==> config.mk <==
export PLATFORM = asap7
export DESIGN_NAME = pixel_shift_reg
export DESIGN_NICKNAME = d
export VERILOG_FILES = /design/src/rtl/pixel_shift_reg_pkg.sv /design/src/rtl/pixel_shift_reg_treset_edge.sv /design/src/rtl/pixel_shift_reg.sv
export SDC_FILE = /design/constraint.sdc
export NUM_CORES = 1
export LEC_CHECK = 0
export ABC_CLOCK_PERIOD_IN_PS = 400
export BUFFER_PORTS_ARGS = -buffer_cell BUFx2_ASAP7_75t_R
export CAP_MARGIN = 20
export CORE_ASPECT_RATIO = 2
export CORE_MARGIN = 1
export CORE_UTILIZATION = 45
export CORNER = TC
export CTS_CLUSTER_DIAMETER = 15
export DETAILED_ROUTE_END_ITERATION = 12
export GPL_TIMING_DRIVEN = 1
export PLACE_DENSITY_LB_ADDON = 0.12
export RECOVER_POWER = 100
export SLEW_MARGIN = 5
export SYNTH_ARGS = -nofsm -noshare
export SYNTH_HDL_FRONTEND = slang
export SYNTH_SLANG_ARGS = --single-unit
==> constraint.sdc <==
# times in ps, capacitances in fF
create_clock -name i_clk -period 400 [get_ports i_clk]
set_clock_uncertainty 5 [all_clocks]
set_input_delay 40 -clock i_clk [delete_from_list [all_inputs] [get_ports i_clk]]
set_output_delay 40 -clock i_clk [all_outputs]
set_load 0.5 [all_outputs]
==> src/rtl/pixel_shift_reg_pkg.sv <==
// Shared WS2812 receive-pipeline constants and stage bundle types.
// Pixel stage types sit beside the bit decoder output bundle.
package timing_constants;
  localparam int BITS_PER_PIXEL_DEFAULT = 24;
endpackage

package pipeline_types;
  typedef struct packed {
    logic decode_bit;
    logic shift_en;
    logic treset;
  } shift_reg_input_t;

  typedef struct packed {
    logic [23:0] grb;
    logic        valid;
  } pixel_output_t;

  // "bit" is a keyword, so the forwarded value is carried in "data".
  typedef struct packed {
    logic data;
    logic valid;
  } forward_output_t;

  typedef enum logic [1:0] {
    IDLE,
    CAPTURE,
    FORWARD,
    LATCHED
  } pixel_state_e;
endpackage

==> src/rtl/pixel_shift_reg_treset_edge.sv <==
// Registers the latch level and strobes its rising and falling edges.
// Shared with the retransmit stage.
module treset_edge (
  input  logic i_clk,
  input  logic i_reset_n,
  input  logic level,
  output logic rise,
  output logic fall
);

  logic treset_q;

  always_ff @(posedge i_clk or negedge i_reset_n) begin
    if (!i_reset_n) treset_q <= 1'b0;
    else            treset_q <= level;
  end

  assign rise = level & ~treset_q;
  assign fall = ~level & treset_q;

endmodule

==> src/rtl/pixel_shift_reg.sv <==
// Claims the first GRB pixel of each frame and forwards the rest.
// Presents the pixel on the latch edge; flags mid-pixel latches.
module pixel_shift_reg
  import pipeline_types::*;
  import timing_constants::*;
#(
  parameter int BITS_PER_PIXEL = BITS_PER_PIXEL_DEFAULT
) (
  input  logic             i_clk,
  input  logic             i_reset_n,
  input  shift_reg_input_t i_shift_reg,
  output pixel_output_t    o_pixel,
  output forward_output_t  o_forward,
  output logic             o_frame_error,
  output logic [15:0]      o_forward_count
);

  localparam int CW = $clog2(BITS_PER_PIXEL + 1);
  localparam int BP = BITS_PER_PIXEL;

  pixel_state_e  state, state_nx;
  logic [BP-1:0] shreg, shreg_nx;
  logic [23:0]   pending;
  logic [CW-1:0] bit_cnt;

  logic rise, fall, sh;
  logic do_shift, do_done, do_fwd;
  logic do_latch, do_err, do_clr;

  treset_edge u_edge (
    .i_clk     (i_clk),
    .i_reset_n (i_reset_n),
    .level     (i_shift_reg.treset),
    .rise      (rise),
    .fall      (fall)
  );

  // Strobes during the latch period never reach the datapath.
  assign sh = i_shift_reg.shift_en & ~i_shift_reg.treset;
  assign shreg_nx = (shreg << 1) | BP'(i_shift_reg.decode_bit);

  always_ff @(posedge i_clk or negedge i_reset_n) begin
    if (!i_reset_n) state <= IDLE;
    else            state <= state_nx;
  end

  always_comb begin
    state_nx = state;
    do_shift = 1'b0;
    do_done  = 1'b0;
    do_fwd   = 1'b0;
    do_latch = 1'b0;
    do_err   = 1'b0;
    do_clr   = 1'b0;
    if (rise) begin
      state_nx = LATCHED;
      do_clr   = 1'b1;
      do_latch = (state == FORWARD);
      do_err   = (state == CAPTURE);
    end else begin
      unique case (state)
        IDLE: if (sh) begin
          do_shift = 1'b1;
          if (BP == 1) begin
            do_done  = 1'b1;
            state_nx = FORWARD;
          end else begin
            state_nx = CAPTURE;
          end
        end
        CAPTURE: if (sh) begin
          do_shift = 1'b1;
          if (bit_cnt == CW'(BP - 1)) begin
            do_done  = 1'b1;
            state_nx = FORWARD;
          end
        end
        FORWARD: do_fwd = sh;
        LATCHED: if (fall) state_nx = IDLE;
      endcase
    end
  end

  always_ff @(posedge i_clk or negedge i_reset_n) begin
    if (!i_reset_n) begin
      shreg           <= '0;
      pending         <= '0;
      bit_cnt         <= '0;
      o_forward_count <= '0;
    end else if (do_clr) begin
      shreg           <= '0;
      bit_cnt         <= '0;
      o_forward_count <= '0;
    end else begin
      if (do_shift) begin
        shreg   <= shreg_nx;
        bit_cnt <= bit_cnt + CW'(1);
      end
      if (do_done) pending <= 24'(shreg_nx);
      if (do_fwd && o_forward_count != 16'hFFFF)
        o_forward_count <= o_forward_count + 16'd1;
    end
  end

  always_ff @(posedge i_clk or negedge i_reset_n) begin
    if (!i_reset_n) begin
      o_pixel       <= '0;
      o_forward     <= '0;
      o_frame_error <= 1'b0;
    end else begin
      o_pixel.valid   <= do_latch;
      o_forward.valid <= do_fwd;
      o_frame_error   <= do_err;
      if (do_latch) o_pixel.grb    <= pending;
      if (do_fwd)   o_forward.data <= i_shift_reg.decode_bit;
    end
  end

endmodule

==> asap7_excerpts/config.mk <==
# Excerpt of asap7/config.mk
# The design's config.mk overrides what is set with ?=.
export DONT_USE_CELLS          = *x1p*_ASAP7* *xp*_ASAP7*
export DONT_USE_CELLS          += SDF* ICG*
export IO_PLACER_H             ?= M4
export IO_PLACER_V             ?= M5
export PLACE_DENSITY ?= 0.60
export MIN_ROUTING_LAYER       ?= M2
export MIN_CLK_ROUTING_LAYER   ?= M4
export MAX_ROUTING_LAYER       ?= M7
==> asap7_excerpts/tech.lef <==
# Excerpt of asap7/lef/asap7_tech_1x_201209.lef
LAYER M1
  TYPE ROUTING ;
  DIRECTION VERTICAL ;
  PITCH 0.036 ;
  WIDTH 0.018 ;
END M1
LAYER M2
  TYPE ROUTING ;
  DIRECTION HORIZONTAL ;
  WIDTH 0.018 ;
  PITCH 0.045 0.036 ;
END M2
LAYER M3
  TYPE ROUTING ;
  DIRECTION VERTICAL ;
  PITCH 0.036 ;
  WIDTH 0.018 ;
END M3
LAYER M4
  TYPE ROUTING ;
  DIRECTION HORIZONTAL ;
  PITCH 0.048 ;
  WIDTH 0.024 ;
END M4
LAYER M5
  TYPE ROUTING ;
  DIRECTION VERTICAL ;
  PITCH 0.048 ;
  WIDTH 0.024 ;
END M5
LAYER M6
  TYPE ROUTING ;
  DIRECTION HORIZONTAL ;
  PITCH 0.064 ;
  WIDTH 0.032 ;
END M6
LAYER M7
  TYPE ROUTING ;
  DIRECTION VERTICAL ;
  PITCH 0.064 ;
  WIDTH 0.032 ;
  TYPE ROUTING ;
  DIRECTION VERTICAL ;
END M7
# Excerpt of asap7/lef/asap7sc7p5t_28_R_1x_220121a.lef
SITE asap7sc7p5t
  CLASS CORE ;
  SIZE 0.054 BY 0.270 ;
END asap7sc7p5t
==> asap7_excerpts/setRC.tcl <==
# Excerpt of asap7/setRC.tcl
# Resistance in kohm and capacitance in fF, per um of wire. Final timing uses extracted values instead.
set_layer_rc -layer M2 -resistance 4.62311E-02 -capacitance 1.84542E-01
set_layer_rc -layer M3 -resistance 3.63251E-02 -capacitance 1.53955E-01
set_layer_rc -layer M4 -resistance 2.03083E-02 -capacitance 1.89434E-01
set_layer_rc -layer M5 -resistance 1.93005E-02 -capacitance 1.71593E-01
set_layer_rc -layer M6 -resistance 1.18619E-02 -capacitance 1.76146E-01
set_layer_rc -layer M7 -resistance 1.25311E-02 -capacitance 1.47030E-01
set_wire_rc -signal -resistance 3.23151E-02 -capacitance 1.73323E-01
set_wire_rc -clock -resistance 5.13971E-02 -capacitance 1.44549E-01
==> asap7_excerpts/cells.lib <==
/* Excerpt of the cell library that the flow read, with its values unchanged. Cells: for some kinds
   of gate, the type with the most instances after synthesis. It also covers part of the worst setup
   path after layout. Delay tables are given for some arcs of that path, cut to the rows and columns
   near its slews and loads. Further tables are examples, with their first few index points only.
   Units and nominal conditions, the same in each file, are given once. Other cells, attributes and
   tables are omitted. */
/* asap7/lib/NLDM/asap7sc7p5t_INVBUF_RVT_TT_nldm_220122.lib.gz */
library (asap7sc7p5t_INVBUF_RVT_TT_nldm_211120) {
  delay_model : table_lookup;
  capacitive_load_unit (1,ff);
  leakage_power_unit : "1pW";
  time_unit : "1ps";
  voltage_unit : "1V";
  nom_temperature : 25;
  nom_voltage : 0.7;
  operating_conditions (PVT_0P7V_25C) {
    process : 1;
    temperature : 25;
    voltage : 0.7;
  }
  lu_table_template (delay_template_7x7_x1) {
    variable_1 : input_net_transition;
    variable_2 : total_output_net_capacitance;
  }
  cell (BUFx6f_ASAP7_75t_R) {
    area : 0.1458;
    pin (Y) {
      direction : output;
      function : "A";
      timing () {
        related_pin : "A";
        timing_sense : positive_unate;
        timing_type : combinational;
        cell_fall (delay_template_7x7_x1) {
          index_1 ("40, 80, 160, 320");
          index_2 ("11.52, 23.04");
          values ( \
            "33.501, 40.2615", \
            "42.1747, 49.1103", \
            "54.0969, 61.3466", \
            "70.569, 78.3292" \
          );
        }
      }
    }
    pin (A) {
      direction : input;
      capacitance : 1.20287;
    }
  }
  cell (INVx1_ASAP7_75t_R) {
    area : 0.04374;
    leakage_power () {
      value : 51.1588;
    }
    pin (Y) {
      direction : output;
      function : "!A";
    }
    pin (A) {
      direction : input;
      capacitance : 0.619928;
    }
  }
}
/* asap7/lib/NLDM/asap7sc7p5t_SEQ_RVT_TT_nldm_220123.lib */
library (asap7sc7p5t_SEQ_RVT_TT_nldm_220123) {
  lu_table_template (delay_template_7x7) {
    variable_1 : input_net_transition;
    variable_2 : total_output_net_capacitance;
  }
  power_lut_template (passive_power_template_7x1) {
    variable_1 : input_transition_time;
  }
  cell (DFFASRHQNx1_ASAP7_75t_R) {
    area : 0.37908;
    leakage_power () {
      value : 288.555;
    }
    pin (QN) {
      direction : output;
      function : "IQN";
      timing () {
        related_pin : "CLK";
        timing_sense : non_unate;
        timing_type : rising_edge;
        cell_fall (delay_template_7x7) {
          index_1 ("20, 40");
          index_2 ("2.88, 5.76, 11.52");
          values ( \
            "72.3062, 85.7377, 107.359", \
            "77.9739, 91.4094, 113.046" \
          );
        }
      }
    }
    pin (CLK) {
      direction : input;
      capacitance : 0.462899;
      internal_power () {
        when : "(!D * !RESETN * !SETN * !QN)";
        rise_power (passive_power_template_7x1) {
          index_1 ("5, 10, 20");
          values ( \
            "0.267014, 0.264108, 0.259228" \
          );
        }
      }
    }
    pin (D) {
      direction : input;
      capacitance : 0.561679;
    }
    pin (RESETN) {
      direction : input;
      capacitance : 0.73979;
    }
    pin (SETN) {
      direction : input;
      capacitance : 1.07945;
    }
    ff (IQN,IQNN) {
      clear : "!SETN";
      clocked_on : "CLK";
      next_state : "!D";
      preset : "!RESETN";
    }
  }
}
/* asap7/lib/NLDM/asap7sc7p5t_SIMPLE_RVT_TT_nldm_211120.lib.gz */
library (asap7sc7p5t_SIMPLE_RVT_TT_nldm_211120) {
  lu_table_template (delay_template_7x7_x1) {
    variable_1 : input_net_transition;
    variable_2 : total_output_net_capacitance;
  }
  cell (NAND2x1_ASAP7_75t_R) {
    area : 0.08748;
    leakage_power () {
      value : 91.2355;
    }
    pin (Y) {
      direction : output;
      function : "(!A) + (!B)";
      timing () {
        related_pin : "B";
        timing_sense : negative_unate;
        timing_type : combinational;
        cell_rise (delay_template_7x7_x1) {
          index_1 ("10, 20, 40");
          index_2 ("0.72, 1.44");
          values ( \
            "10.162, 13.1686", \
            "13.3084, 16.7799", \
            "17.7759, 22.5123" \
          );
        }
      }
    }
    pin (A) {
      direction : input;
      capacitance : 0.990183;
    }
    pin (B) {
      direction : input;
      capacitance : 0.990331;
    }
  }
  cell (OR3x1_ASAP7_75t_R) {
    area : 0.08748;
    pin (Y) {
      direction : output;
      function : "(A) + (B) + (C)";
      timing () {
        related_pin : "C";
        timing_sense : positive_unate;
        timing_type : combinational;
        cell_fall (delay_template_7x7_x1) {
          index_1 ("20, 40, 80");
          index_2 ("5.76, 11.52");
          values ( \
            "50.9759, 70.111", \
            "54.7112, 73.8859", \
            "60.5315, 79.814" \
          );
        }
      }
    }
    pin (A) {
      direction : input;
      capacitance : 0.591509;
    }
    pin (B) {
      direction : input;
      capacitance : 0.553062;
    }
    pin (C) {
      direction : input;
      capacitance : 0.553348;
    }
  }
}
==> Word-level counts from Yosys, hierarchy flattened <==
Cells that the tools add are included.
{ "totals": {"reg_bits": 99, "inputBits": 5, "out_inout_bits": 44, "wordCells": 61} }
{ "classes": {"n_addsub": 2, "eq_ne": 9, "n_mux": 24, "bitwise_logic": 7, "reduce_logical": 8} }
{ "op_table": {"columns": ["cell", "n"], "rows": [
  ["two-way mux 23 bit", 2],
  ["two-way mux 16 bit", 2],
  ["OR 24 x 1 -> 24 bit", 1],
  ["adder 16 x 1 -> 16 bit (second input constant)", 1],
  ["inequality test 16 bit (second input constant)", 1],
  ["two-way mux 1 bit", 12],
  ["two-way mux 2 bit", 5],
  ["two-way mux 5 bit", 2],
  ["inequality test 3 bit (second input constant)", 3],
  ["one-hot mux 2 bit (3 select lines)", 1],
  ["adder 5 x 1 -> 5 bit (second input constant)", 1],
  ["equality test 5 bit (second input constant)", 1],
  ["AND reduction 5 bit", 1],
  ["equality test 2 bit (second input constant)", 2],
  ["nonzero test 2 bit", 2],
  ["nonzero test 4 bit", 1],
  ["AND 1 bit", 3],
  ["inequality test 3 x 2 -> 1 bit (second input constant)", 1],
  ["inverter 1 bit", 3],
  ["equality test 2 x 1 -> 1 bit (second input constant)", 1],
  ["logical NOT 2 bit", 1],
  ["AND reduction 2 bit", 1],
  ["OR reduction 2 bit", 1],
  ["logical AND 1 bit", 1]
]} }

==> Longest topological paths before layout <==
{ "logic_depth": {"depth_word": 7, "ltp_mapped": 7, "depth_no_buf": 6} }

==> Modules after synthesis <==
A second synthesis with hierarchy kept.
{ "unflattened": {"hier_cells": 412, "hier_area_um2": 65.420} }
{ "by_module_without_submodules": {"columns": ["module", "instances", "cells_each", "area_each_um2", "seq_area_each_um2"], "rows": [
  ["pixel_shift_reg", 1, 408, 64.764, 37.150],
  ["treset_edge", 1, 4, 0.656, 0.379]
]} }

==> Least setup slack after synthesis <==
No wires, ideal clock.
{ "synth_path": {"kind": "register -> register", "startpoint": "reg bit_cnt[0]", "endpoint": "reg pending[10]", "setup_ps": 18.8, "arrival_time_ps": 277.3, "t_required_ps": 376.2, "path_slack_ps": 98.9, "stages_incl_launch_ff": 7, "n_path_buf": 1, "synth_period_minus_slack_ps": 301.1, "cell_sequence": "DFFASRHQNx1 > OR3x1 > OR5x1 > OR3x2 > BUFx6f > NAND2x1 > OA21x2"} }
{ "synth_via": {"elab_chain_cells": 6} }
{ "synth_lines": {"columns": ["element", "line_no", "source"], "rows": [
  ["start: declaration", "pixel_shift_reg.sv:24", "logic [CW-1:0] bit_cnt;"],
  ["start signal: assignment", "pixel_shift_reg.sv:97", "bit_cnt <= bit_cnt + CW'(1);"],
  ["equality test 5 bit", "pixel_shift_reg.sv:73", "if (bit_cnt == CW'(BP - 1)) begin"],
  ["two-way mux 1 bit", "pixel_shift_reg.sv:73", null],
  ["two-way mux 1 bit", "pixel_shift_reg.sv:71", "CAPTURE: if (sh) begin"],
  ["two-way mux 1 bit", "pixel_shift_reg.sv:61", "unique case (state)"],
  ["two-way mux 1 bit", "pixel_shift_reg.sv:55", "if (rise) begin"],
  ["AND reduction 2 bit (no source line)", null, null],
  ["end signal: assignment", "pixel_shift_reg.sv:99", "if (do_done) pending <= 24'(shreg_nx);"],
  ["end: declaration", "pixel_shift_reg.sv:23", "logic [23:0] pending;"]
]} }
Every way passes these cells.
A chain may end at the register's enable or synchronous reset.

==> Worst setup path in the final report <==
{ "layout_path": {"startpoint": "reg bit_cnt[0]", "endpoint": "reg pending[16]"} }
The elaborated chain is that of the path after synthesis.

==> Use of the excerpt's cells after synthesis <==
{ "synth_cells_by_type": {"columns": ["cell", "n", "area_um2"], "rows": [
  ["DFFASRHQNx1", 99, 37.529],
  ["INVx1", 71, 3.106],
  ["NAND2x1", 69, 6.036],
  ["OR3x1", 11, 0.962],
  ["BUFx6f", 2, 0.292],
  ["types not in the excerpt (22)", 177, 18.108],
  ["all cells", 429, 66.033]
]} }

==> Cell delays on the worst setup path of the routed design <==
Loads are pin plus wire capacitance. Wire resistance can move a delay away from a plain table lookup.
{ "layout_launch": {"kind": "register -> register", "launch_clk_at_ps": 64.5} }
{ "layout_path_arcs": {"columns": ["cell", "arc", "edge_in_out", "input_wire_delay_ps", "in_slew_ps", "load_cap_fF", "arc_delay_ps"], "rows": [
  ["DFFASRHQNx1", "CLK to QN", "rise to fall", 0.0, 25.1, 3.74, 77.7],
  ["OR3x1", "A to Y", "fall to fall", 0.2, 44.9, 2.76, 45.2],
  ["OR5x1", "E to Y", "fall to fall", 0.3, 26.6, 2.70, 60.3],
  ["OR3x1", "C to Y", "fall to fall", 0.2, 31.1, 11.05, 69.1],
  ["BUFx6f", "A to Y", "fall to fall", 2.7, 86.1, 17.55, 44.9],
  ["NAND2x1", "B to Y", "fall to rise", 4.4, 32.3, 0.82, 16.6],
  ["OA21x2", "B to Y", "rise to rise", 0.1, 19.6, 0.83, 23.6]
]} }
{ "layout_path_end": {"arrival_time_ps": 409.8, "t_required_ps": 443.0, "path_slack_ps": 33.3} }

==> results_dict.tcl <==
set metrics [dict create \
    p_per_area_nw_per_um2 7283 \
    fin_crit_sh 0.9168 \
    hold_path_end "pending[0]" \
    numCtsBuffers 9 \
    ys_seq_area_frac 0.5683 \
    cts_tree "built" \
    ys_async_sr_fraction 1.000 \
    hold_class "primary input to flip-flop" \
    grt_pass1_wl_mm 1.846 \
    critPathKind "flip-flop to flip-flop" \
    gp_congestion 0.5198 \
    cp.arrival_ps 410 \
    min_path_cells 3 \
    dpl_cell_area_um2 76.63 \
    cts_setup_buffers 0 \
    grt_max_degree 63 \
    io_buffers 48 \
    clk_latency_ps 66 \
    hold_buffers 4 \
    postCtsResizedCells 0 \
    max_slew_margin 0.1632 \
    post-dp-hpwl_um 791.1 \
    drt_pass1_iterations 3 \
    ys_ff_latch 99 \
    setup_tns_ps 0 \
    avgSynthCellArea_um2 0.1539 \
    cts_htree_levels 3 \
    drive_gt1_frac 0.2867 \
    final_cell_mix "DFFASRHQNx1 (99), TIEHIx1 (99), INVx1 (72)" \
    clock-sinks 99 \
    drv_cap 0 \
    die_h_um 19.13 \
    syn_inst 429 \
    grt_pass1_vias 3920 \
    ff2ff_path_depth 6 \
    wl_per_cell_um 1.576 \
    status "complete, no violations" \
    irDropWorstVdd_uv 2503 \
    setup_viol 0 \
    pin_count 49 \
    synth_cell_type_count 27 \
    p_leak_nw 53.10 \
    path_clk_slew_ps 25 \
    yosys_warnings 1 \
    tightestPinTransition_ps 267.8 \
    cts_root_buf "BUFx4" \
    start_kind "flip-flop" \
    cts_buffer_depth 2 \
    cp.required_ps 443 \
    vias_per_cell 5.766 \
    rsz0062_at_grt "no" \
    drt_iter0_drc 104 \
    period_minus_slack_ps 366.7 \
    worst_r2r_endpoint "pending[16]" \
    fmax_ghz 2.727 \
    nets 581 \
    synth_area_um2 66.03 \
    rows 63 \
    finalMaxSlewViolations 0 \
    min_from "i_shift_reg[2]" \
    num_vias 4065 \
    dieArea_um2 202.1 \
    crit_fanout 20 \
    detail-route-antenna-nets 0 \
    syn_to_final_growth_pct 18.33 \
    n_antenna_cell 0 \
    synth_top_flop_cell "DFFASRHQNx1" \
    design_area_um2 78.13 \
    ff2ff_setup_slack_ps 33 \
    grt_overflow 0 \
    hold_viol 0 \
    track_usage 0.07098 \
    drcViolationCount 0 \
    start_util 0.4550 \
    cp-end-kind "flip-flop" \
    drt-total-wl_mm 1.111 \
    r2r_start "bit_cnt[0]" \
    coreArea_um2 145.1 \
    fp.dieW_um 10.57 \
]
where the power goes:
part	switching, mW	internal (mW)
clock network	0.0901	0.0619
logic	0.0613	0.0612
registers	0.0217	0.273
how the worst max path moves through the flow:
stage	startpoint	to	slack [ps]	depth (start not counted)
after detailed placement	bit_cnt[0]	pending[6]	58	6
after global routing	bit_cnt[0]	pending[16]	25	6
after CTS	bit_cnt[0]	pending[16]	52	6
after floorplan	bit_cnt[0]	pending[10]	99	6
after global placement	bit_cnt[0]	pending[2]	63	6
final	bit_cnt[0]	pending[16]	33	6
worst max-delay path, stage by stage (launching register included):
cell,delay (ps)
DFFASRHQNx1,78
OR3x1,45
OR5x1,60
OR3x1,69
BUFx6f,45
NAND2x1,17
OA21x2,24
metrics by stage:
stage                     setup WS [ps]  utilization  hold WS [ps]  instances  total power, mW
final                             33.26       0.5384         9.668        705           0.5690
after global routing              24.93       0.5384         7.071        705           0.5917
after CTS                         51.75       0.5403         8.110        705           0.5747
after detailed placement          58.31       0.5280         52.75        687           0.4253
after global placement            62.54       0.5280         52.61        687           0.4237
after floorplan                   98.92            -         13.84        527           0.3876
layout make-up:
cell class                      count  area (um^2)
Clock buffer                       12        1.341
Clock inverter                      2       0.1458
Fill cell                         815        67.00
Inverter                           72        3.149
Multi-Input combinational cell    236        23.56
Sequential cell                    99        37.53
Tap cell                          126        3.674
Tie cell                           99        4.330
Timing Repair Buffer               59        4.403
routing by layer:
metal / vias up / track usage / wire length, um / part of all wire
M1: 1583 / - / - / -
M2: 2310 / 0.1359 / 388 / 0.35
M3: 137 / 0.1608 / 624 / 0.56
M4: 35 / 0.02033 / 60 / 0.054
M5: 0 / 0.02671 / 37 / 0.033
M6: 0 / 0 / 0 / 0
M7: - / 0 / 0 / 0
cell usage after synthesis, types with 5 or more instances:
library cell / n / area share
OA211x2: 27 / 0.048
AO21x1: 14 / 0.019
BUFx2: 16 / 0.018
DFFASRHQNx1: 99 / 0.57
OR3x1: 11 / 0.015
INVx1: 71 / 0.047
AOI21x1: 7 / 0.012
NAND2x1: 69 / 0.091
AND3x1: 9 / 0.012
OA21x2: 48 / 0.074
AND2x2: 13 / 0.017
OR4x1: 5 / 0.0077
OAI21x1: 12 / 0.021
cell families (layout without fill, tap and decap cells):
logic type	count (synthesis)	in the layout	synth area share
xor+xnor	3	3	0.007507
other cells	1	99	0.0006624
compound gates	114	114	0.1866
simple gates	119	119	0.1629
flops	99	99	0.5683
buf+inv	93	145	0.07397
sequential cells by signal (all words and copies together), names as in the netlist:
name,flops
o_frame_error,1
bit_cnt,5
o_forward_count,16
pending,24
o_forward,2
shreg,23
state,2
u_edge.treset_q,1
o_pixel,25
No activity file was read; power rests on OpenSTA's default activity.
